[src/rtl/fifo_rd_deser.sv]
// FIFO read-side deserializer: pops WORDS_PER_OUT narrow entries and presents them as one word on valid/ready.
// Optional even-parity output enabled by defining FIFO_RD_DESER_PARITY_EN.
module fifo_rd_deser #(
  parameter int IN_WIDTH = 1,
  parameter int WORDS_PER_OUT = 8,
  localparam int OUT_WIDTH = IN_WIDTH * WORDS_PER_OUT,
  localparam int CNT_W = $clog2(WORDS_PER_OUT + 1)
) (
  input  logic                 clk,
  input  logic                 reset,
  input  logic                 fifo_empty,
  output logic                 fifo_rd_en,
  input  logic [IN_WIDTH-1:0]  fifo_rd_data,
  input  logic                 flush,
  output logic [OUT_WIDTH-1:0] out_data,
  output logic                 out_valid,
  input  logic                 out_ready,
`ifdef FIFO_RD_DESER_PARITY_EN
  output logic                 out_parity,
`endif
  output logic                 busy,
  output logic [15:0]          word_cnt
);

  typedef enum logic [1:0] {FILL, DRAIN, HOLD} state_t;

  localparam logic [CNT_W-1:0] W_CNT = CNT_W'(WORDS_PER_OUT);
  localparam logic [CNT_W-1:0] W_M1  = CNT_W'(WORDS_PER_OUT - 1);

  state_t               state_reg, state_next;
  logic [CNT_W-1:0]     iss_cnt_reg, iss_cnt_next;
  logic [CNT_W-1:0]     cap_cnt_reg, cap_cnt_next;
  logic                 rd_pending_reg, rd_pending_next;
  logic [OUT_WIDTH-1:0] shift_reg, shift_next;
  logic [OUT_WIDTH-1:0] out_data_reg;
  logic                 out_valid_reg, out_valid_next;
  logic [15:0]          word_cnt_reg, word_cnt_next;
  logic                 cap_en;
  logic                 load_out;

  assign fifo_rd_en = (state_reg == FILL) && !fifo_empty && (iss_cnt_reg < W_CNT)
                      && !flush && !reset;
  // A flush discards the entry that is in flight from the FIFO.
  assign cap_en = rd_pending_reg && !flush;

  genvar gi;
  generate
    for (gi = 0; gi < WORDS_PER_OUT; gi++) begin : g_slot
      localparam logic [CNT_W-1:0] SLOT = CNT_W'(gi);
      assign shift_next[gi*IN_WIDTH +: IN_WIDTH] =
        (cap_en && (cap_cnt_reg == SLOT)) ? fifo_rd_data : shift_reg[gi*IN_WIDTH +: IN_WIDTH];
    end
  endgenerate

  always_comb begin
    state_next      = state_reg;
    iss_cnt_next    = iss_cnt_reg;
    cap_cnt_next    = cap_cnt_reg;
    rd_pending_next = 1'b0;
    out_valid_next  = out_valid_reg;
    word_cnt_next   = word_cnt_reg;
    load_out        = 1'b0;
    if (flush) begin
      state_next     = FILL;
      iss_cnt_next   = '0;
      cap_cnt_next   = '0;
      out_valid_next = 1'b0;
    end else begin
      if (fifo_rd_en) begin
        iss_cnt_next    = iss_cnt_reg + 1'b1;
        rd_pending_next = 1'b1;
      end
      if (cap_en) begin
        cap_cnt_next = cap_cnt_reg + 1'b1;
      end
      case (state_reg)
        FILL: begin
          if (fifo_rd_en && (iss_cnt_reg == W_M1)) state_next = DRAIN;
        end
        DRAIN: begin
          // The last capture always lands here, so the output copy includes it.
          if (cap_en && (cap_cnt_reg == W_M1)) begin
            state_next     = HOLD;
            load_out       = 1'b1;
            out_valid_next = 1'b1;
          end
        end
        HOLD: begin
          if (out_valid_reg && out_ready) begin
            state_next     = FILL;
            out_valid_next = 1'b0;
            word_cnt_next  = word_cnt_reg + 16'd1;
            iss_cnt_next   = '0;
            cap_cnt_next   = '0;
          end
        end
        default: state_next = FILL;
      endcase
    end
  end

  always_ff @(posedge clk or posedge reset) begin
    if (reset) begin
      state_reg      <= FILL;
      iss_cnt_reg    <= '0;
      cap_cnt_reg    <= '0;
      rd_pending_reg <= 1'b0;
      shift_reg      <= '0;
      out_data_reg   <= '0;
      out_valid_reg  <= 1'b0;
      word_cnt_reg   <= '0;
    end else begin
      state_reg      <= state_next;
      iss_cnt_reg    <= iss_cnt_next;
      cap_cnt_reg    <= cap_cnt_next;
      rd_pending_reg <= rd_pending_next;
      shift_reg      <= flush ? '0 : shift_next;
      if (load_out) out_data_reg <= shift_next;
      out_valid_reg  <= out_valid_next;
      word_cnt_reg   <= word_cnt_next;
    end
  end

`ifdef FIFO_RD_DESER_PARITY_EN
  logic out_parity_reg;
  always_ff @(posedge clk or posedge reset) begin
    if (reset) begin
      out_parity_reg <= 1'b0;
    end else if (load_out) begin
      out_parity_reg <= ^shift_next;
    end
  end
  assign out_parity = out_parity_reg;
`endif

  assign out_data  = out_data_reg;
  assign out_valid = out_valid_reg;
  assign busy      = (iss_cnt_reg != '0) || rd_pending_reg;
  assign word_cnt  = word_cnt_reg;

endmodule
[config.mk]
export PLATFORM = ihp-sg13g2
export DESIGN_NAME = fifo_rd_deser
export DESIGN_NICKNAME = d
export VERILOG_FILES = /design/src/rtl/fifo_rd_deser.sv
export SDC_FILE = /design/constraint.sdc
export NUM_CORES = 1
export LEC_CHECK = 0
export BUFFER_PORTS_ARGS = -buffer_cell sg13g2_buf_2
export CORE_ASPECT_RATIO = 2
export CORE_MARGIN = 17
export CORE_UTILIZATION = 40
export CTS_BUF_LIST = sg13g2_buf_16
export DETAILED_ROUTE_END_ITERATION = 8
export PLACE_DENSITY = 0.73
export SLEW_MARGIN = 10
export SYNTH_ARGS = -nofsm -noshare
export SYNTH_HDL_FRONTEND = slang
export SYNTH_SLANG_ARGS = --single-unit
[constraint.sdc]
create_clock -name clk -period 3.2 [get_ports clk]
set_input_delay 0.32 -clock clk [delete_from_list [all_inputs] [get_ports clk]]
set_output_delay 0.32 -clock clk [all_outputs]
set_load 0.02 [all_outputs]
# Yosys cells after proc, flatten, opt, wreduce, memory -nomap -nowiden
# Cells that the tools add are included.
[totals]
inputBits = 6
elab_cells = 83
out_inout_bits = 27
regBits = 44
[classes]
bitwise = 1
eq_ne = 13
mux = 31
reduce_logical = 26
addsub = 3
magnitude_cmp = 1
[ops]
columns = ["op", "count"]
rows = [
  ["4-bit two-way mux", 8],
  ["4-bit by 3-bit == test with 1-bit output (second input constant)", 5],
  ["16-bit by 1-bit adder with 16-bit output (second input constant)", 1],
  ["1-bit two-way mux", 16],
  ["1-bit logical AND", 15],
  ["3-bit AND reduction", 3],
  ["4-bit by 1-bit adder with 4-bit output (second input constant)", 2],
  ["4-bit by 2-bit == test with 1-bit output (second input constant)", 2],
  ["2-bit two-way mux", 4],
  ["8-bit two-way mux", 1],
  ["3-bit inequality test (second input constant)", 2],
  ["2-bit one-hot mux with 3 select lines", 1],
  ["4-bit by 1-bit == test with 1-bit output (second input constant)", 1],
  ["4-bit zero test", 1],
  ["4-bit < comparator (second input constant)", 1],
  ["4-bit nonzero test", 1],
  ["1-bit zero test", 3],
  ["3-bit by 2-bit inequality test with 1-bit output (second input constant)", 1],
  ["3-bit nonzero test", 1],
  ["2-bit by 1-bit == test with 1-bit output (second input constant)", 1],
  ["2-bit == test (second input constant)", 1],
  ["2-bit zero test", 1],
  ["1-bit one-hot mux with 2 select lines", 1],
  ["1-bit logical OR", 1],
  ["1-bit NOT", 1],
]

# Depth between registers and ports, before layout
# Gate-level depths: netlist of run 1.
[depth]
depth_word = 9
ltp_mapped = 6
depth_no_buf = 4

# Least setup slack after synthesis of run 1
# Ideal clock, no wire load.
[synth_timing]
path_type = "input to register"
from = "input port flush"
to = "register out_data_reg[4], in the netlist out_data[4]"
n_path_buf = 3
setup_time_ps = 128
cell_stages = 6
required_ps = 3072
slack_ps = 2030
arrival_time_ps = 1042
path_cell_list = "buf_8 nand3b_1 or4_1 buf_4 buf_8 o21ai_1"
[synth_between]
elab_chain_len = 6
word_cells_on_any_way = 8
classes_between = "4 x mux; 4 x reduce/logical"
[synth_rtl]
columns = ["item", "line", "text"]
rows = [
  ["start: declaration", "14", "input logic flush,"],
  ["1-bit zero test", "44", "assign cap_en = rd_pending_reg && !flush;"],
  ["1-bit logical AND", "44", ""],
  ["1-bit logical AND", "82", "if (cap_en && (cap_cnt_reg == W_M1)) begin"],
  ["1-bit two-way mux", "82", ""],
  ["1-bit two-way mux", "76", "case (state_reg)"],
  ["1-bit two-way mux", "63", "if (flush) begin"],
  ["end signal: assignment", "118", "if (load_out) out_data_reg <= shift_next;"],
  ["end: declaration", "35", "logic [OUT_WIDTH-1:0] out_data_reg;"],
]
# Parallel ways exist; a longest one is shown, timed or not.
# A chain may end at the register's enable or synchronous reset.

# Worst setup path after layout of run 1
# Same ends and word-level chain as after synthesis.

==> results by stage, run 1 <==
Yosys:
- For this run, the number of Yosys warnings is 1.
- The post-synthesis cell count is 181.
- Ranked by total cell area, the synthesized netlist is headed by dfrbpq_1 (60%), xnor2_1 (7.4%), o21ai_1 (3.6%).
- When the netlist entered floorplanning its net count stood at between 150 and 200.
- In this run the biggest area consumer among cell types represents roughly 60% of the synthesized area.
- After synthesis, the mean cell area works out to roughly 19 um^2.
- Counting flops and latches in the post-synthesis netlist gives 43.
- The top cell type by total area after synthesis is dfrbpq_1.
- The synthesized area is 0.00352 mm^2.
- The post-synthesis sequential area ratio is approximately 60%.
- The number of distinct standard cells referenced by the synthesized netlist is 27.

Worst setup path:
- The worst setup path is launched from a primary input.
- The most numerous cell type found on the critical path is buf_1.
- The required time of the critical path is around 3.2 ns.
- STA classifies the critical path endpoint as a flop.
- The maximum fanout along the worst path is 8.
- The signal arrival time at the worst endpoint is 1.41 ns.
- On the worst path, the slowest cell contributes a delay of around 0.33 ns.
- The slowest stage cell on the critical path is or4_1.
- The number of buffers and inverters on the critical path is 3.
- The origin of the critical flop-to-flop path is word_cnt[1].
- Walking the worst path, the cells encountered are buf_2 -> buf_1 -> nand3b_1 -> or4_1 -> buf_1 -> o21ai_1.
- The source of the critical timing path is flush.
- The critical path in this run is classified as in2reg.
- The gate family responsible for the most delay along the worst path is simple AND/OR/NAND/NOR gates.

Detailed routing:
- After detailed routing, the number of vias per cell comes to about 5.9.
- In the final routing, the length of wire on Metal2 measures between 4000 and 5000 um.
- The routed layout has roughly 1400 vias.
- After detailed routing, the average wire length per cell comes to ~26 um.
- For this run, the detailed router's first-pass iteration total came to 4.
- The highest metal layer with signal wires is Metal4.
- The DRC violation total after the first TritonRoute iteration is between 100 and 150.
- Wires add up to between 5000 and 6000 um.
- For this run, design rule violations remaining after detail routing come to 0.
- The total length of routed Metal4 wires is roughly 29 um.
- In the detailed route, the total length drawn on Metal3 is 1910 um.
- The detail route stage leaves a number of antenna-violating nets equal to 0.

Layout:
- The net count of the finished layout is about 240.
- The repair_antennas step left the layout with diodes totalling 0.
- In the layout the commonest cells are dfrbpq_1 (43), buf_2 (32), xnor2_1 (18), nand2_1 (17), o21ai_1 (14).
- The number of flip-flops under the largest register name is 16.
- The number of inserted filler cells in the final layout is about 500.
- The share of final-layout standard cells stronger than drive strength 1 is a little under a fifth.
- The most common cell after layout, fill and taps aside is dfrbpq_1.
- The relative area change from synthesis to final layout is 20.7%.

Job:
- The tool flagged a number of max-cap violations equal to 0.

Global routing:
- The total congestion overflow after global routing is 0.
- The overall routing resource usage is 5.50%.
- The via count of the first global-routing pass is 1386.
- The first global-routing pass estimated about 9400 um of wire.
- The pin count of the biggest net entering global routing is 9.
- The initial antenna violation count is 0.

Floorplan:
- The die covers roughly 0.017 mm^2.
- The effective utilization at floorplan is a little over two fifths.
- The horizontal extent of the die is between 100 and 150 um.
- The core region is 0.00845 mm^2.
- From bottom edge to top edge, the die measures between 150 and 200 um.
- The number of placement rows is 34.
- The number of tap instances is 0.
- The number of primary I/O pins is 33.

Timing:
- The number of max-fanout violations in the final report is 0.
- The max-slew violation count is 0.
- The worst path uses approximately 43% of the clock period.
- The relative max-transition margin is between 80% and 90%.
- The worst path in the final design needs a cycle of around 1.4 ns, including I/O delays and setup.
- The clock skew is 0.00975 ns.
- Setup repair after global routing left no endpoint under its margin.
- The highest attainable clock frequency is 727 MHz.
- The worst setup margin is 1.83 ns.
- The slew of the pin with the lowest slew margin is roughly 0.40 ns.
- The number of hold violations in the final report came to 0.
- Setup violations remaining at the end of the flow were counted as 0.
- The total negative slack for setup checks is 0 ns.

Clock network:
- The quantity of hold-fixing buffers added after cts is 0.
- The clock buffer count from CTS is 9.
- The clock root buffer is buf_16.
- Post-CTS timing repair inserted 0 buffers for setup.
- The clock latency on the worst-skew pair is around 0.17 ns.
- The CTS clock-pin slew for the worst setup and hold paths is approximately 0.020 ns.
- The total clock sinks is 43.
- The post-cts gate resize count is 0.
- The longest clock path from root to sink contains 2 buffers.
- The H-tree was split into 3 levels.
- TritonCTS built the clock tree.

Placed design:
- The count of input and output buffers is 32.
- The worst-case setup slack after placement is 1.67 ns.
- The detailed placer's ending HPWL is ~4700 um.
- The final weighted congestion in routability-driven placement is a little under 0.5.

Worst hold path:
- The worst hold path begins at out_data[0].
- The class of the tightest hold or removal check is reg2reg.

Pwr:
- In this run the power density over the cells is ~310 mW/mm^2.
- The analysis attributes to cell leakage a power of 283 nW.
- The maximum vdd drop is approximately 0.91 mV.

Run status:
- The run finished with clean final reports.
[cells by family after synthesis]
kind of cell / count (synthesis) / share of synthesized area [%]
multiplexers: 1 / 0.516
flip-flops: 43 / 59.9
buffers and inverters: 12 / 3.25
XOR/XNOR: 22 / 9.08
AND/OR/NAND/NOR: 78 / 20.7
AO/OA/AOI/OAI: 25 / 6.55
[metal layers]
| layer | global-route usage (%) | up-vias |
|---|---|---|
| Metal5 | 0 | - |
| Metal3 | 6.15 | 8 |
| Metal4 | 0 | 0 |
| Metal1 | - | 758 |
| Metal2 | 16.8 | 613 |
[worst min-delay path: stages (launching register included)]
cell,delay [ns]
dfrbpq_1,0.17
nand2_1,0.04
o21ai_1,0.04
[where the power goes]
| group | internal [W] | switching, W |
|---|---|---|
| Clock | 0.000412 | 0.000165 |
| Sequential | 0.000730 | 0.00000286 |
| Combinational | 0.00000828 | 0.0000173 |
[worst paths after layout]
check / end / slack, ns / cells after the start
worst max-delay path: out_data[4] / 1.83 / 6
worst min-delay path: out_data[0] / 0.28 / 2
worst max register to register: word_cnt[15] / 2.01 / 4
worst min register to register: out_data[0] / 0.28 / 2
max in group asynchronous: word_cnt[12] / 2.07 / 5
min in group asynchronous: iss_cnt_reg[0] / 0.43 / 2
[synthesized netlist by cell type (all sizes together)]
master / n
or3: 2
xor2: 4
inv: 7
or4: 1
nand2: 17
o21ai: 14
xnor2: 18
nand3: 7
or2: 4
nor3: 6
nand2b: 6
nand3b: 4
and2: 5
and3: 1
nor2b: 1
buf: 5
and4: 2
nor4: 3
dfrbpq: 43
nor2: 11
a21o: 1
nand4: 8
a21oi: 10
mux2: 1
[through the flow]
stage	area (um^2)	hold WS, ns	instances	utilization [%]	total power, W
floorplan	3520	0.272	181	-	0.000754
global placement	3810	0.271	219	45.1	0.000764
detailed placement	3810	0.277	219	45.1	0.000764
CTS	4250	0.284	233	50.3	0.00135
global route	4250	0.305	233	50.3	0.00137
finish	4250	0.281	233	50.3	0.00134
[cell type report]
cell class | count | area (um^2) | share of cell area, %
repair buffers | 43 | 370 | 8.71
inverters | 7 | 38.1 | 0.897
multi-input cells | 126 | 1300 | 30.5
clock buffers | 9 | 408 | 9.61
flip-flops and latches | 43 | 2110 | 49.6
clock inverters | 5 | 27.2 | 0.641
(Power assumes the default switching activity.)
==> run 2: changes to the inputs <==
Clock period 3.2 ns to 1.3 ns, I/O delays scaled along.
==> results by stage, run 2 (synthesis results as in run 1) <==
Clock network:
- The quantity of hold-fixing buffers added after cts is 0 (unchanged).
- The post-cts gate resize count is 0 (unchanged).
- The number of levels in the clock H-tree is 3 (unchanged).
- The clock buffer count from CTS is 9 (unchanged).
- The worst-case clock buffer depth is 2 (unchanged).
- TritonCTS built the clock tree.
- The CTS clock-pin slew for the worst setup and hold paths is 0.02 ns (about the same).
- The post-CTS repair timing setup buffer count is 0 (unchanged).
- Clock tree synthesis selected as its root buffer the cell buf_16.
- The total clock sinks came to 43 (unchanged).
- The clock latency on the worst-skew pair is 0.16 ns (about the same).

Detailed routing:
- The remaining routing DRC violations is 0 (unchanged).
- The total length of routed Metal4 wires is 68 um (+130%).
- The detailed-route via count is 1411 (+2.3%).
- The final wirelength came to 5790 um (-3.3%).
- The mean routed wirelength per cell is 24.2 um (-5.7%).
- The number of vias per cell is 5.90 (-0.25%).
- The DRC violation total after the first TritonRoute iteration is 63 (-54%).
- The count of TritonRoute iterations in the first routing pass is 4 (unchanged).
- The length of routed Metal3 wiring is 1960 um (+2.3%).
- The Metal2 layer wirelength in the final routing was 3760 um (-6.9%).
- The final antenna-violating net count is 0 (unchanged).

Timing:
- The number of max-fanout violations in the final report is 0 (unchanged).
- The clock skew was 0.00362 ns (-0.00613 ns).
- The max-slew violation count is 0 (unchanged).
- The number of hold violations in the final report was 0 (unchanged).
- Timing would allow up to 871 MHz.
- The worst setup margin came to 0.152 ns (-1.67 ns).
- Setup repair after global routing left no endpoint under its margin.
- The relative max-transition margin is 85.5% (+1.3 points).
- The final number of setup-violating endpoints is 0 (unchanged).
- The slew of the pin with the lowest slew margin was 0.363 ns (-0.0335 ns).
- The total negative slack for setup checks was 0 ns (unchanged).
- The final period demand of the worst path is about 1.1 ns.
- In the finished design, the share of the clock period the worst path needs comes to between 80% and 90%.

Global routing:
- The global-route wire length before repair is 9150 um (-3.1%).
- The total congestion overflow after global routing is 0 (unchanged).
- The pin count of the biggest net entering global routing was 9 (unchanged).
- The via count of the first global-routing pass was 1407 (+1.5%).
- The initial antenna violation count came to 0 (unchanged).
- The overall routing resource usage is 5.25% (-0.25 points).

Floorplan:
- The horizontal extent of the die was 100 um (unchanged).
- The vertical extent of the die is 167 um (unchanged).
- The effective utilization at floorplan is 41.6% (unchanged).
- The full die area was 0.0167 mm^2 (unchanged).
- The number of placement rows is 34 (unchanged).
- The total core area is 0.00845 mm^2 (unchanged).
- The number of tap instances came to 0 (unchanged).
- The number of primary I/O pins is 33 (unchanged).

Run status:
- The flow ran to the end, and the final reports show no timing, DRC or antenna violations.

Pwr:
- The internal power is 0.00284 W (+150%).
- The static leakage power came to 285 nW (+0.79%).
- The maximum vdd drop is 5.68 mV (+520%).
- The switching fraction of total power is 13.9% (about the same).
- The combinational cell fraction of total power is 2.0% (about the same).
- The total net switching power is 0.000457 W (+150%).
- The clock network fraction of total power is 43.2% (about the same).
- The cell area power density is 765 mW/mm^2 (+140%).
- The sequential cell fraction of total power is 54.8% (about the same).

Worst setup path:
- The required time of the critical path is 1.34 ns (-1.89 ns).
- The signal arrival time at the worst endpoint is 1.19 ns (-0.22 ns).
- The startpoint type of the worst setup path is a flop.
- The worst setup path is captured at a flop.
- The maximum fanout along the worst path is 7 (-1).
- The critical path is of the reg2reg type.

Worst hold path:
- The class of the tightest hold or removal check is in2reg.

Placed design:
- The count of input and output buffers was 32 (unchanged).
- The worst-case setup slack after placement is 0.167 ns (-1.50 ns).
- The final weighted congestion in routability-driven placement is 0.486 (+0.62%).
- The detailed placer's ending HPWL is 4440 um (-5.4%).

Layout:
- The top cell types in the final layout, fill and taps aside, are dfrbpq_1 (43), buf_2 (35), xnor2_1 (18), nand2_1 (17), o21ai_1 (14).
- The count of nets after finishing is 242 (+2.5%).
- The number of flip-flops under the largest register name was 16 (unchanged).
- The most common cell after layout, fill and taps aside is dfrbpq_1.
- The antenna cell count was 0 (unchanged).
- Compared with the post-synthesis result, the final layout area differs by 22.3%.
- The share of final-layout standard cells stronger than drive strength 1 is 19.2% (+1.2 points).
- The number of inserted filler cells in the final layout is 477 (-4.8%).

Job:
- The max capacitance violation total is 0 (unchanged).
==> run 2: power groups by stage <==
stage | Sequential, W | Clock [W] | Combinational (W)
after detailed placement | 0.00182 | 0 | 0.0000663
final | 0.00180 | 0.00142 | 0.0000654
after global routing | 0.00180 | 0.00150 | 0.0000731
after global placement | 0.00182 | 0 | 0.0000654
after CTS | 0.00180 | 0.00144 | 0.0000667
after floorplan | 0.00182 | 0 | 0.0000390
==> run 2: worst max-delay path: stages (launching register included) <==
cell,delay [ns]
dfrbpq_1,0.24
nand4_1,0.18
nor3_1,0.30
nand4_1,0.19
xnor2_1,0.12
==> run 2: through the flow <==
step           power, W  hold WS (ns)  cells  instance area, um^2  util, %
6_report        0.00329         0.177    239                 4300     50.9
3_3_place_gp    0.00188         0.272    225                 3870     45.8
3_5_place_dp    0.00188         0.272    225                 3870     45.8
4_1_cts         0.00331         0.165    239                 4300     50.9
5_1_grt         0.00338         0.182    239                 4300     50.9
2_1_floorplan   0.00186         0.236    181                 3520        -
==> run 2: path summary, 6_finish.rpt <==
check / startpoint / endpoint / slack (ns) / depth (start not counted)
setup / recovery: word_cnt[1] / word_cnt[15] / 0.15 / 4
hold / removal: fifo_rd_data / shift_reg[5] / 0.18 / 3
setup reg to reg: word_cnt[1] / word_cnt[15] / 0.15 / 4
hold reg to reg: word_cnt[15] / word_cnt[15] / 0.27 / 1
max in group asynchronous: reset / word_cnt[0] / 0.69 / 4
min in group asynchronous: reset / cap_cnt_reg[0] / 0.24 / 2
==> run 2: area by class of cell <==
type / count / area (um^2) / area share, %
clock buffers: 9 / 408 / 9.49
clock inverters: 5 / 27.2 / 0.632
inverters: 7 / 38.1 / 0.885
multi-input cells: 126 / 1300 / 30.1
flip-flops and latches: 43 / 2110 / 48.9
repair buffers: 49 / 426 / 9.91
==> run 2: layer usage <==
layer / part of all wire, % / global-route usage, %
Metal5: 0 / 0
Metal4: 1.2 / 0
Metal3: 34 / 6.08
Metal2: 65 / 15.8
==> run 3: changes to the inputs <==
Settings changed: CORE_ASPECT_RATIO 2 to unset.
==> results by stage, run 3 (synthesis results as in run 1) <==
Run status:
- The run finished with clean final reports.

Placed design:
- The worst-case setup slack after placement is 0.153 ns (-0.0142 ns).
- The count of input and output buffers is 32 (unchanged).
- The final weighted congestion in routability-driven placement is 0.491 (+1.0%).
- The detailed placer's ending HPWL came to 4100 um (-7.7%).

Floorplan:
- The total core area is 0.00845 mm^2 (about the same).
- The number of primary I/O pins is 33 (unchanged).
- The number of placement rows is 24 (-29%).
- The number of tap instances is 0 (unchanged).
- The vertical extent of the die came to 128 um (-23%).
- The horizontal extent of the die came to 128 um (+27%).
- The full die area was 0.0163 mm^2 (-2.3%).
- The effective utilization at floorplan is 41.6% (about the same).

Global routing:
- The total congestion overflow after global routing is 0 (unchanged).
- The global-route wire length before repair is 8500 um (-7.2%).
- The pin count of the biggest net entering global routing is 9 (unchanged).
- The via count of the first global-routing pass is 1422 (+1.1%).
- The initial antenna violation count is 0 (unchanged).
- The overall routing resource usage is 4.83% (-0.41 points).

Job:
- The max capacitance violation total is 0 (unchanged).

Detailed routing:
- The count of TritonRoute iterations in the first routing pass was 4 (unchanged).
- The final wirelength is 5390 um (-6.9%).
- The number of vias per cell is 5.88 (-0.44%).
- The mean routed wirelength per cell is 22.7 um (-6.1%).
- The DRC violation total after the first TritonRoute iteration is 73 (+16%).
- The remaining routing DRC violations came to 0 (unchanged).
- The final antenna-violating net count is 0 (unchanged).
- The detailed-route via count is 1393 (-1.3%).

Timing:
- The highest attainable clock frequency was 881 MHz (+1.2%).
- The final number of setup-violating endpoints is 0 (unchanged).
- The share of the cycle needed by the critical path after routing is 87.3% (-1.0 points).
- The slew of the pin with the lowest slew margin was 0.302 ns (-0.0617 ns).
- The clock skew was 0.00199 ns (-0.00163 ns).
- The number of hold violations in the final report came to 0 (unchanged).
- The number of max-fanout violations in the final report came to 0 (unchanged).
- The worst setup margin was 0.165 ns (+0.0136 ns).
- The tightest hold margin is 0.152 ns (-0.0249 ns).
- Setup repair after global routing left no endpoint under its margin.
- The total negative slack for setup checks came to 0 ns (unchanged).
- The max-slew violation count is 0 (unchanged).
- The relative max-transition margin is 88.0% (+2.5 points).
- The final period demand of the worst path was 1.13 ns (-0.0136 ns).

Pwr:
- The clock network fraction of total power is 43.1% (about the same).
- The maximum vdd drop was 7.28 mV (+28%).
- The total net switching power is 0.000450 W (-1.6%).
- The static leakage power was 284 nW (-0.46%).
- The switching fraction of total power is 13.7% (-0.20 points).
- The sequential cell fraction of total power is 54.9% (about the same).
- The combinational cell fraction of total power was 2.0% (about the same).
- The cell area power density came to 764 mW/mm^2 (about the same).
- The internal power is 0.00284 W (about the same).

Worst setup path:
- The signal arrival time at the worst endpoint is 1.17 ns (-0.02 ns).
- The start-to-end type of the worst setup path is reg2reg.
- The required time of the critical path is 1.34 ns (about the same).
- The maximum fanout along the worst path is 6 (-1).
- The worst register-to-register path begins at state_reg[0].
- The capturing element type of the critical path is a flop.
- The slowest stage cell on the critical path is nor4_2.
- Traced cell by cell, the critical path runs through nand2b_1 -> nor4_2 -> buf_2 -> nand4_1 -> xnor2_1.
- In this run the worst setup path begins at state_reg[0].
- The biggest cell delay along the critical path is 0.25 ns (-0.05 ns).
- The startpoint type of the worst setup path is a flop.

Clock network:
- The TritonCTS clock tree is done.
- The total clock sinks came to 43 (unchanged).
- The clock latency on the worst-skew pair was 0.16 ns (about the same).
- The post-cts gate resize count is 0 (unchanged).
- The CTS clock-pin slew for the worst setup and hold paths is 0.02 ns (about the same).
- The quantity of hold-fixing buffers added after cts is 0 (unchanged).
- The number of levels in the clock H-tree is 3 (unchanged).
- The clock buffer count from CTS came to 9 (unchanged).
- The clock root buffer is buf_16.
- The worst-case clock buffer depth came to 2 (unchanged).
- The post-CTS repair timing setup buffer count is 0 (unchanged).

Layout:
- The number of inserted filler cells in the final layout is 487 (+2.1%).
- The relative area change from synthesis to final layout is 22.2% (about the same).
- The share of final-layout standard cells stronger than drive strength 1 came to 19.8% (+0.58 points).
- The most common cell after layout, fill and taps aside is dfrbpq_1.
- Leaving out fill and tap cells, the most frequent cells in the layout are dfrbpq_1 (43), buf_2 (36), xnor2_1 (18), nand2_1 (17), o21ai_1 (14).
- The antenna cell count is 0 (unchanged).
- The number of flip-flops under the largest register name is 16 (unchanged).
- The count of nets after finishing came to 240 (-0.83%).

Worst hold path:
- The worst hold path belongs to the class in2reg.
- The start point of the worst hold path is flush.
run 3: layout make-up:
class / instances / area, um^2 / share of cell area (%)
Clock buffer: 9 / 408 / 9.49
Sequential cell: 43 / 2110 / 49.0
Timing Repair Buffer: 47 / 423 / 9.83
Multi-Input combinational cell: 126 / 1300 / 30.2
Inverter: 7 / 38.1 / 0.886
Clock inverter: 5 / 27.2 / 0.633
run 3: metal layers:
metal   wire length [um]  track usage, %  share of wire [%]  vias to the layer above
Metal1                 -               -                  -                      764
Metal2              2910            12.1                 54                      615
Metal3              2430            7.76                 45                       14
Metal4                49               0               0.91                        0
Metal5                 0               0                  0                        -
run 3: worst paths after layout:
check	endpoint	depth (start not counted)	slack, ns
worst max-delay path	word_cnt[4]	5	0.17
max in group asynchronous	word_cnt[9]	3	0.69
worst min-delay path	shift_reg[1]	2	0.15
min in group asynchronous	rd_pending_reg	2	0.32
worst min register to register	word_cnt[15]	1	0.27
worst max register to register	word_cnt[4]	5	0.17
run 3: stage by stage:
stage / std cells / utilization (%) / instance area [um^2] / total power [W]
after floorplan: 181 / - / 3520 / 0.00186
after global placement: 223 / 45.7 / 3860 / 0.00188
after detailed placement: 223 / 45.7 / 3860 / 0.00188
after CTS: 237 / 50.9 / 4300 / 0.00331
after global routing: 237 / 50.9 / 4300 / 0.00337
final: 237 / 50.9 / 4300 / 0.00329
run 3: power groups by stage:
stage	Sequential, W	Clock [W]	Combinational (W)
5_1_grt	0.00180	0.00149	0.0000739
6_report	0.00180	0.00142	0.0000668
4_1_cts	0.00180	0.00144	0.0000682
2_1_floorplan	0.00182	0	0.0000390
3_3_place_gp	0.00182	0	0.0000667
3_5_place_dp	0.00182	0	0.0000676
run 3: critical path: cells and delay by family, from the launching register on:
family / cells / cell delay [ns]
xor+xnor: 1 / 0.12
buf+inv: 1 / 0.17
flops: 1 / 0.19
simple gates: 3 / 0.54
